## src/rtl/config_pkg.sv

```systemverilog
// Shared FU configuration: vector geometry, fixed-point and gain formats.
// Pulled in by rms_gain and its fixed_mul_round_sat helper.
package config_pkg;

  localparam int unsigned D             = 16;
  localparam int unsigned FixedBits     = 16;
  localparam int unsigned FixedFracBits = 8;
  localparam int unsigned GainBits      = 16;
  localparam int unsigned GainFracBits  = 8;

  typedef logic signed [FixedBits-1:0] fixed_point_t;
  typedef logic signed [GainBits-1:0]  gain_t;
  typedef logic [$clog2(D)-1:0]        DI_t;

  localparam fixed_point_t FixedPointMax = {1'b0, {(FixedBits-1){1'b1}}};
  localparam fixed_point_t FixedPointMin = {1'b1, {(FixedBits-1){1'b0}}};

  typedef enum logic [1:0] {
    IDLE,
    READ,
    WRITE
  } rms_gain_state_e;

endpackage

```

## src/rtl/fixed_mul_round_sat.sv

```systemverilog
// Combinational fixed_point_t x gain_t multiply with round-half-up and
// saturation back to fixed_point_t; sat_o flags a clamped result.
module fixed_mul_round_sat
  import config_pkg::*;
#(
  parameter int unsigned FRAC = GainFracBits
) (
  input  fixed_point_t a,
  input  gain_t        b,
  output fixed_point_t y,
  output logic         sat_o
);

  localparam int unsigned W  = $bits(fixed_point_t);
  localparam int unsigned PW = W + $bits(gain_t);

  localparam logic signed [PW-1:0] Half = PW'(1) << (FRAC - 1);
  localparam logic signed [PW-1:0] PMax = PW'(FixedPointMax);
  localparam logic signed [PW-1:0] PMin = PW'(FixedPointMin);

  logic signed [PW-1:0] prod;
  logic signed [PW-1:0] rnd;

  always_comb begin
    prod  = a * b;
    rnd   = (prod + Half) >>> FRAC;
    sat_o = 1'b0;
    y     = rnd[W-1:0];
    if (rnd > PMax) begin
      y     = FixedPointMax;
      sat_o = 1'b1;
    end else if (rnd < PMin) begin
      y     = FixedPointMin;
      sat_o = 1'b1;
    end
  end

endmodule

```

## src/rtl/rms_gain.sv

```systemverilog
// RMSNorm weight step: scales the shared activation vector in place by a
// per-channel gain register file. Optional RMS_GAIN_SAT_CNT_EN adds sat_cnt_o.
module rms_gain
  import config_pkg::*;
#(
  parameter int unsigned D         = config_pkg::D,
  parameter int unsigned GAIN_FRAC = GainFracBits
) (
  input  logic         clk_i,
  input  logic         rst_ni,
  output logic         in_ready_o,
  input  logic         in_start_i,
  output logic         done_o,
  output DI_t          vector_addr_o,
  output logic         vector_w_en_o,
  output fixed_point_t vector_w_data_o,
  input  fixed_point_t vector_r_data_i,
  input  logic         gain_w_en_i,
  input  DI_t          gain_w_addr_i,
  input  gain_t        gain_w_data_i
`ifdef RMS_GAIN_SAT_CNT_EN
  ,
  output logic [$clog2(D):0] sat_cnt_o
`endif
);

  rms_gain_state_e state_q, state_d;
  DI_t             index_q, index_d;
  logic            done_q, done_d;
  logic            valid_q, valid_d;

  gain_t           gain_q [D];
  fixed_point_t    mul_y, y_q;
  logic            mul_sat, sat_q;

  always_ff @(posedge clk_i) begin
    if (gain_w_en_i) gain_q[gain_w_addr_i] <= gain_w_data_i;
  end

  fixed_mul_round_sat #(
    .FRAC(GAIN_FRAC)
  ) u_mul (
    .a    (vector_r_data_i),
    .b    (gain_q[index_q]),
    .y    (mul_y),
    .sat_o(mul_sat)
  );

  // Rounded/saturated result is registered instead of the raw product;
  // the written value and its timing are the same.
  always_ff @(posedge clk_i) begin
    if (state_q == READ) begin
      y_q   <= mul_y;
      sat_q <= mul_sat;
    end
  end

  always_ff @(posedge clk_i) begin
    if (!rst_ni) begin
      state_q <= IDLE;
      index_q <= '0;
      done_q  <= 1'b0;
      valid_q <= 1'b0;
    end else begin
      state_q <= state_d;
      index_q <= index_d;
      done_q  <= done_d;
      valid_q <= valid_d;
    end
  end

  always_comb begin
    state_d       = state_q;
    index_d       = index_q;
    done_d        = 1'b0;
    valid_d       = 1'b0;
    in_ready_o    = 1'b0;
    vector_w_en_o = 1'b0;
    unique case (state_q)
      IDLE: begin
        in_ready_o = 1'b1;
        if (in_start_i) begin
          index_d = '0;
          state_d = READ;
        end
      end
      READ: begin
        valid_d = 1'b1;
        state_d = WRITE;
      end
      WRITE: begin
        // Reset in a WRITE cycle must suppress that cycle's write too.
        vector_w_en_o = valid_q & rst_ni;
        if (index_q == DI_t'(D - 1)) begin
          done_d  = 1'b1;
          state_d = IDLE;
        end else begin
          index_d = index_q + DI_t'(1);
          state_d = READ;
        end
      end
      default: state_d = IDLE;
    endcase
  end

  assign vector_addr_o   = index_q;
  assign vector_w_data_o = y_q;
  assign done_o          = done_q;

`ifdef RMS_GAIN_SAT_CNT_EN
  logic [$clog2(D):0] sat_cnt_q;

  always_ff @(posedge clk_i) begin
    if (!rst_ni) begin
      sat_cnt_q <= '0;
    end else if (in_ready_o && in_start_i) begin
      sat_cnt_q <= '0;
    end else if (vector_w_en_o && sat_q) begin
      sat_cnt_q <= sat_cnt_q + 1'b1;
    end
  end

  assign sat_cnt_o = sat_cnt_q;
`endif

endmodule

```

## config.mk

```make
export PLATFORM = asap7
export DESIGN_NAME = rms_gain
export DESIGN_NICKNAME = d
export VERILOG_FILES = /design/src/rtl/config_pkg.sv /design/src/rtl/fixed_mul_round_sat.sv /design/src/rtl/rms_gain.sv
export SDC_FILE = /design/constraint.sdc
export NUM_CORES = 1
export LEC_CHECK = 0
export BUFFER_PORTS_ARGS = -buffer_cell BUFx3_ASAP7_75t_R
export CORE_ASPECT_RATIO = 1.4
export CORE_MARGIN = 1.2
export CORE_UTILIZATION = 27
export CORNER = TC
export CTS_CLUSTER_SIZE = 25
export DETAILED_ROUTE_END_ITERATION = 10
export GPL_TIMING_DRIVEN = 0
export PLACE_DENSITY_LB_ADDON = 0.08
export SYNTH_ARGS = -nofsm -noshare
export SYNTH_HDL_FRONTEND = slang
export SYNTH_SLANG_ARGS = --single-unit
```

## constraint.sdc

```tcl
# times in ps, capacitances in fF
create_clock -name clk_i -period 1680 [get_ports clk_i]
set_input_delay 168 -clock clk_i [delete_from_list [all_inputs] [get_ports clk_i]]
set_output_delay 168 -clock clk_i [all_outputs]
set_load 3 [all_outputs]
```

* Word-level counts from Yosys, hierarchy flattened *
Memory sizes are Yosys's and may differ from the RTL's. A register that Yosys moved wholly into a read port is not among the register bits.
Cells that the tools add are included.

operators by class
  order comparisons = 2
  multiplexer cells = 15
  add/sub/neg operators = 2
  eq/ne operators = 5
  reduce and logical (&&, ||, !) cells = 4
  bitwise operators = 1
  $mul = 1

operator list
  cell                                                                               count
  32-bit by 9-bit adder with 32-bit output, second input constant                    1
  16-bit by 16-bit multiplier with 32-bit output                                     1
  24-bit by 16-bit greater-than comparator with 1-bit output, second input constant  1
  24-bit by 16-bit less-than comparator with 1-bit output, second input constant     1
  16-bit 2-to-1 mux                                                                  1
  4-bit 2-to-1 mux                                                                   4
  4-bit case mux with 2 select lines                                                 1
  1-bit 2-to-1 mux                                                                   7
  2-bit case mux with 3 select lines                                                 1
  4-bit by 1-bit adder with 4-bit output, second input constant                      1
  4-bit equality test, second input constant                                         1
  2-bit inequality test, second input constant                                       2
  3-bit AND reduction                                                                1
  2-bit by 1-bit equality test with 1-bit output, second input constant              1
  2-bit equality test, second input constant                                         1
  2-bit zero test                                                                    1
  2-bit 2-to-1 mux                                                                   1
  2-bit AND reduction                                                                1
  2-bit nonzero test                                                                 1
  1-bit AND                                                                          1

storage, ports and cells
  memory bits (writable) = 256
  register bits after elaboration = 24
  memories kept = 1
  output and inout port bits = 23
  input port bits = 40

memories
  name    depth  width  read ports  clocked after Yosys merged registers in  write ports  RTL line        text
  gain_q  16     16     1           1                                        1            rms_gain.sv:32  gain_t gain_q [D];

* Depth between registers and ports, before layout *
Gate-level depths: netlist (run 1).

  word-level depth = 5
  gate-level depth with buffers = 41
  mapped depth without buffers = 31

* Hierarchy *
A second synthesis (run 1) with hierarchy kept.

second synthesis, totals
  cell total of the unflattened synthesis = 2,817
  area, all modules = 334.451 µm²

modules (own cells, without submodules)
  module               times used  cells an instance  seq. area each (µm²)  area an instance (µm²)
  rms_gain             1           1,468              82.814                190.925
  fixed_mul_round_sat  1           1,349              0.000                 143.526

* Worst setup path after synthesis (run 1) *
Ideal clock, no wire load.

  kind = flip-flop to flip-flop
  from = reg (tool-made name)
  to = reg y_q[1], in the netlist vector_w_data_o[1]
  path buffers = 12
  stages on the path, launching flop included = 40
  arrival = 1,319.1 ps
  required time = 1,658.7 ps
  slack = 339.6 ps
  library setup time = 21.3 ps
  cell sequence = DFFHQNx1 BUFx12f BUFx6f BUFx4f BUFx3 BUFx2 BUFx2 BUFx2 BUFx2 OA211x2 OR3x1 AND3x1 AO21x1 BUFx2 BUFx2 AND2x2 FAx1 INVx1 [4 not listed] FAx1 INVx1 FAx1 XOR2x2 NAND2x1 OA21x2 MAJx2 MAJx2 OA21x2 OA211x2 OR2x2 OA211x2 XOR2x2 OR4x1 OA31x2 BUFx6f BUFx12f OAI22x1

RTL lines
  item                  RTL line        text
  to (signal assigned)  rms_gain.sv:53  y_q <= mul_y;
  to (decl)             rms_gain.sv:33  fixed_point_t mul_y, y_q;

==> qor.txt, run 1 <==
Run status - finished, final reports clean
Post-CTS sizing - 0
RSZ-0062 raised after global routing - no
Root Buffer Master - BUFx8
M3 routed WL - 6.15 mm
Setup repair bufs after CTS - 0
Area of the multi-input gates - 217 um2
CTS tree - done
Gpl congestion - 0.582
Number of remaining DRC errors - 0
Final hold viol count - 0
N_diodes - 0
Setup ws final - 122 ps
DRT M2 WL - 3.32 mm
Min Clock Period, post-route - 1558 ps
Row count - 154
Die ar. - 0.00143 mm2
Yosys warns - 1
Die outline width - 32.3 um
Slew Viols, Final - 0
Final WL - 10.1 mm
CP arrival - 1638 ps
Adder-Cell Fraction of Synth Area - 15.9%
Xor/xnor share of the synthesized area - 6.99%
# hold bufs at CTS - 0
Max Clk Rate - 0.642 GHz
Final setup fails - 0
Worst hold path type - reg2reg
DR WL M4 - 344 um
Final period utilization - 92.7%
Compound-gate portion of the synthesized area - 17.3%
Routed Antenna Nets - 0
Die H - 44.2 um
Largest area contributor in the netlist - DFFHQNx1
Seq/Total Area, Yosys - 24.5%
Final net count - 3238
CP endpoint kind - flip-flop
Slew margin rel. - 55.0%
Fill count - 5941
Slowest CP cell - FAx1
Final Skew - 14.1 ps
Vias in the first global route - 22.5k
Reg area - 82.8 um2
Area contributors post-synth - DFFHQNx1, FAx1, AND2x2
Top-area cell type share of the netlist area - 24.5%
Pin count of the biggest net entering global routing - 21
Routed vias - 23.3k
Global Route Usage Sum - 8.40%
Dpl ws - 115 ps
Ratio of cells with drive above 1 in the final layout - 35.8%
Top-count cell post-synth - INVx1
Vias per cell - 6.91
Tightest Pin Transition - 144 ps
Syn_nets - 3165
#FFs+latches synth - 284
Initial Util - 27.3%
Clock Path Buffers - 3
Prevailing post-synth register cell - DFFHQNx1
Num ports - 63
Routed WL per cell - 2.99 um
Crit path kind - reg2reg
WHS - 53.5 ps
Simple-gate share of the synthesized area - 24.1%
IO buf count - 51
Post-DP HPWL - 8.35 mm
Ys async rst share - 0%
CP required - 1760 ps
DRT Pass-1 Iters - 4
Initial DRC Count - 488
Worst-Skew Late Latency - 101 ps
Commonest cells post-synth - INVx1, DFFHQNx1, AND2x2, AO21x1, NAND2x1
Startpoint Class - flip-flop
Critical path fanouts, max - 10
Synth Instances - 2899
Total CTS buffers - 20
Clk slew on worst S/H paths - 16 ps
Core Region - 0.00124 mm2
First-pass GRT wire length - 14.4 mm
Synth unique cells - 44
Final setup TNS - 0 ps
Maxcap violations - 0
Post-Syn Area per Cell - 0.117 um2
Clock sink count - 284
Top routing layer in use - M5
Max stage delay on crit path - 82 ps
Htree depth - 1
Total grt overflow - 0
Layout area overhead - 7.18%
Cell Area, Synth - 338 um2
Largest family of logic cells by synthesized area - simple AND/OR/NAND/NOR gates
## placed cells by master, fill, tap and decap left out, types with 3 or more instances in the layout
master / Yosys / routed
INVx1: 509 / 509
DFFHQNx1: 284 / 284
AND2x2: 268 / 268
AO21x1: 237 / 237
NAND2x1: 229 / 229
FAx1: 226 / 226
NOR2x1: 203 / 203
BUFx2: 166 / 169
OA21x2: 139 / 139
OA211x2: 118 / 118
AND3x1: 79 / 79
XNOR2x2: 79 / 79
XOR2x2: 65 / 65
OR3x1: 63 / 63
BUFx3: 11 / 62
MAJx2: 58 / 58
OR2x2: 47 / 47
OAI21x1: 17 / 17
BUFx16f: 0 / 17
OAI22x1: 15 / 15
AND4x1: 13 / 13
AOI21x1: 11 / 11
OR4x1: 8 / 8
AOI22x1: 6 / 6
BUFx12f: 5 / 5
BUFx4f: 3 / 5
BUFx6f: 4 / 4
OA33x2: 4 / 4
OA31x2: 4 / 4
AO32x1: 3 / 3
AO33x2: 3 / 3
XNOR2x1: 3 / 3
AO211x2: 3 / 3
BUFx8: 0 / 3
## metal layers
| layer | vias to the layer above | track usage, % |
|---|---|---|
| M1 | 8696 | - |
| M2 | 13742 | 15.5 |
| M3 | 741 | 22.0 |
| M4 | 106 | 0.904 |
| M5 | 0 | 1.30 |
| M6 | 0 | 0 |
| M7 | - | 0 |
## metrics by stage
step | instance area (um2) | util, % | std cells
2_1_floorplan | 338 | - | 2899
3_3_place_gp | 353 | 28.5 | 3336
3_5_place_dp | 353 | 28.5 | 3336
4_1_cts | 362 | 29.2 | 3369
5_1_grt | 362 | 29.2 | 3369
6_report | 362 | 29.2 | 3369
## area by class of cell
type | count | area share [%]
Timing Repair Buffer | 51 | 1.23
Multi-Input combinational cell | 1916 | 60.0
Buffer | 189 | 4.23
Tap cell | 386 | 3.11
Inverter | 510 | 6.17
Clock inverter | 5 | 0.282
Clock buffer | 28 | 2.07
Sequential cell | 284 | 22.9
## worst max-delay path, delay by kind of cell, from the launching register on
family	cells	cell delay (ps)
AND/OR/NAND/NOR	6	171
buffers and inverters	15	502
adder cells (fa/ha/maj)	8	426
AO/OA/AOI/OAI	8	250
XOR/XNOR	2	88
flip-flops	1	64
## worst paths after layout
kind	endpoint	cells past startpoint	slack [ps]	from
max reg2reg	vector_w_data_o[9]	39	122	flip-flop
min	gain_q[9][2]	1	54	gain_q[9][2]
max	vector_w_data_o[9]	39	122	flip-flop
min reg2reg	gain_q[9][2]	1	54	gain_q[9][2]
## sequential cells by signal (all words and copies together) (netlist names), named ones only
register / flops
valid_q: 1
gain_q: 256
state_q: 2
done_o: 1
vector_addr_o: 4
vector_w_data_o: 16
## cells by family (layout without fill, tap and decap cells)
| family | Yosys count | after routing |
|---|---|---|
| compound gates | 564 | 564 |
| xor+xnor | 147 | 147 |
| fa+ha+maj | 284 | 284 |
| buf+inv | 699 | 783 |
| flops | 284 | 284 |
| simple gates | 921 | 921 |
Power of run 1 is not shown: default switching activity piles up to over one toggle a cycle in this logic, so the estimate is an artifact.
==> run 2: changes to the inputs <==
--- a/config.mk
+++ b/config.mk
@@ -10,10 +10,12 @@
 export CORE_MARGIN = 1.2
 export CORE_UTILIZATION = 27
 export CORNER = TC
+export CTS_BUF_LIST = BUFx16f_ASAP7_75t_R
 export CTS_CLUSTER_SIZE = 25
 export DETAILED_ROUTE_END_ITERATION = 10
 export GPL_TIMING_DRIVEN = 0
 export PLACE_DENSITY_LB_ADDON = 0.08
+export SLEW_MARGIN = 30
 export SYNTH_ARGS = -nofsm -noshare
 export SYNTH_HDL_FRONTEND = slang
 export SYNTH_SLANG_ARGS = --single-unit
==> run 2 against run 1 <==
Via count barely moved. First-iteration DRC count rose by 1.0%. Largest cell class unchanged. Non-clock buffer count did not move. Register-to-register slack got worse by 2 ps. Critical path type unchanged. Fmax fell by 0.14%. Hold slack barely moved. Cell count did not move. Final area barely moved.
==> qor.txt, run 2 (synthesis results as in run 1) <==
Crit Reg-Reg Endpoint - vector_w_data_o[9] (unchanged)
Global Route Usage Sum - 8.39% (was 8.40%)
Max stage delay on crit path - 82 ps (about the same)
Hold Path Depth - 1 (unchanged)
R2R cell count - 39 (unchanged)
Hold path startpoint - gain_q[9][2] (unchanged)
Total grt overflow - 0 (unchanged)
Worst hold path type - reg2reg (unchanged)
Number of remaining DRC errors - 0 (unchanged)
Hold EP - gain_q[9][2] (unchanged)
Total CTS buffers - 20 (unchanged)
Startpoint Class - flip-flop (unchanged)
Root Buffer Master - BUFx16f (was BUFx8)
Max FFs per register - 256 (unchanged)
Reg with most FFs - gain_q (unchanged)
Reg2Reg Setup Slack - 120 ps (was 122 ps)
Clock sink count - 284 (unchanged)
CP required - 1741 ps (was 1760 ps)
Critical path fanouts, max - 10 (unchanged)
DRT Pass-1 Iters - 4 (unchanged)
Maxcap violations - 0 (unchanged)
Final setup TNS - 0 ps (unchanged)
Ratio of cells with drive above 1 in the final layout - 35.7% (was 35.8%)
Run status - finished, final reports clean (unchanged)
M3 routed WL - 6.15 mm (about the same)
Final net count - 3238 (unchanged)
Routed WL per cell - 2.99 um (about the same)
Tightest Pin Transition - 144 ps (about the same)
Vias in the first global route - 22.5k (about the same)
Slew margin rel. - 55.0% (unchanged)
Gpl congestion - 0.582 (unchanged)
Setup ws final - 120 ps (was 122 ps)
Setup repair bufs after CTS - 0 (unchanged)
Crit path kind - reg2reg (unchanged)
Commonest non-fill, non-tap cells in the layout - INVx1, DFFHQNx1, AND2x2 (unchanged)
Slowest CP cell - FAx1 (unchanged)
CTS tree - done (unchanged)
CP arrival - 1621 ps (was 1638 ps)
Die ar. - 0.00143 mm2 (unchanged)
Row count - 154 (unchanged)
Max Clk Rate - 0.641 GHz (was 0.642 GHz)
First-pass GRT wire length - 14.4 mm (about the same)
Post-CTS sizing - 0 (unchanged)
Worst-Skew Late Latency - 82 ps (was 101 ps)
N_diodes - 0 (unchanged)
# hold bufs at CTS - 0 (unchanged)
Final setup fails - 0 (unchanged)
Die H - 44.2 um (unchanged)
Post-Route Utilization - 29.2% (about the same)
Final Skew - 12.9 ps (was 14.1 ps)
Commonest non-fill, non-tap cell in the layout - INVx1 (unchanged)
Htree depth - 1 (unchanged)
Post-DP HPWL - 8.35 mm (unchanged)
IO buf count - 51 (unchanged)
Final WL - 10.1 mm (about the same)
Vias per cell - 6.91 (about the same)
Slew Viols, Final - 0 (unchanged)
RSZ-0062 raised after global routing - no (unchanged)
CP endpoint kind - flip-flop (unchanged)
DR WL M4 - 332 um (was 344 um)
Core Region - 0.00124 mm2 (unchanged)
Pin count of the biggest net entering global routing - 21 (unchanged)
DRT M2 WL - 3.33 mm (was 3.32 mm)
Num ports - 63 (unchanged)
Routed Antenna Nets - 0 (unchanged)
Clk slew on worst S/H paths - 16 ps (about the same)
Initial Util - 27.3% (unchanged)
Min Clock Period, post-route - 1560 ps (was 1558 ps)
Routed vias - 23.3k (about the same)
Final period utilization - 92.9% (was 92.7%)
Layout area overhead - 7.14% (was 7.18%)
Clock Path Buffers - 3 (unchanged)
Fill count - 5938 (was 5941)
Initial DRC Count - 493 (was 488)
Dpl ws - 115 ps (unchanged)
Final hold viol count - 0 (unchanged)
Die outline width - 32.3 um (unchanged)
==> run 2: changes by cell type in the layout (fill, tap and decap cells not counted) <==
cell     change
BUFx10       -1
BUFx16f      +5
BUFx2        -3
BUFx24       -2
BUFx4f       -2
BUFx8        -3
INVx1        +3
INVx2        +3
==> run 2: per-layer routing <==
metal / global-route usage [%] / up-vias / part of all wire [%]
M1: - / 8695 / -
M2: 15.4 / 13748 / 33
M6: 0 / 0 / 0
M5: 1.30 / 0 / 2.5
M3: 22.0 / 729 / 61
M7: 0 / - / 0
M4: 0.904 / 102 / 3.3
==> run 2: final cells by class <==
type                            instances  area [um2]  area share [%]
Multi-Input combinational cell       1916         217            60.1
Sequential cell                       284        82.8            22.9
Inverter                              510        22.3            6.17
Buffer                                189        15.3            4.23
Tap cell                              386        11.3            3.11
Clock buffer                           22        7.06            1.95
Timing Repair Buffer                   51        4.46            1.23
Clock inverter                         11        1.33           0.367
==> run 2: how the worst max path moves through the flow <==
stage	startpoint	slack, ps	endpoint	cells after the start
after CTS	flip-flop	113	vector_w_data_o[7]	39
after floorplan	flip-flop	340	vector_w_data_o[1]	39
after global routing	flip-flop	60	vector_w_data_o[9]	39
final	flip-flop	120	vector_w_data_o[9]	39
after detailed placement	flip-flop	115	vector_w_data_o[9]	39
after global placement	flip-flop	118	vector_w_data_o[9]	39
==> run 2: critical path, delay by kind of cell (launching register included) <==
family | cells | cell delay (ps)
buf+inv | 15 | 503
fa+ha+maj | 8 | 426
flops | 1 | 64
xor+xnor | 2 | 88
compound gates | 8 | 250
simple gates | 6 | 171
==> run 2: metrics by stage <==
stage / hold WS, ps / std cells / instance area, um2
global placement: 53.8 / 3336 / 353
detailed placement: 54.1 / 3336 / 353
floorplan: 51.4 / 2899 / 338
global route: 55.5 / 3369 / 362
finish: 53.6 / 3369 / 362
CTS: 54.1 / 3369 / 362
Power of run 2 is left out for the same reason.
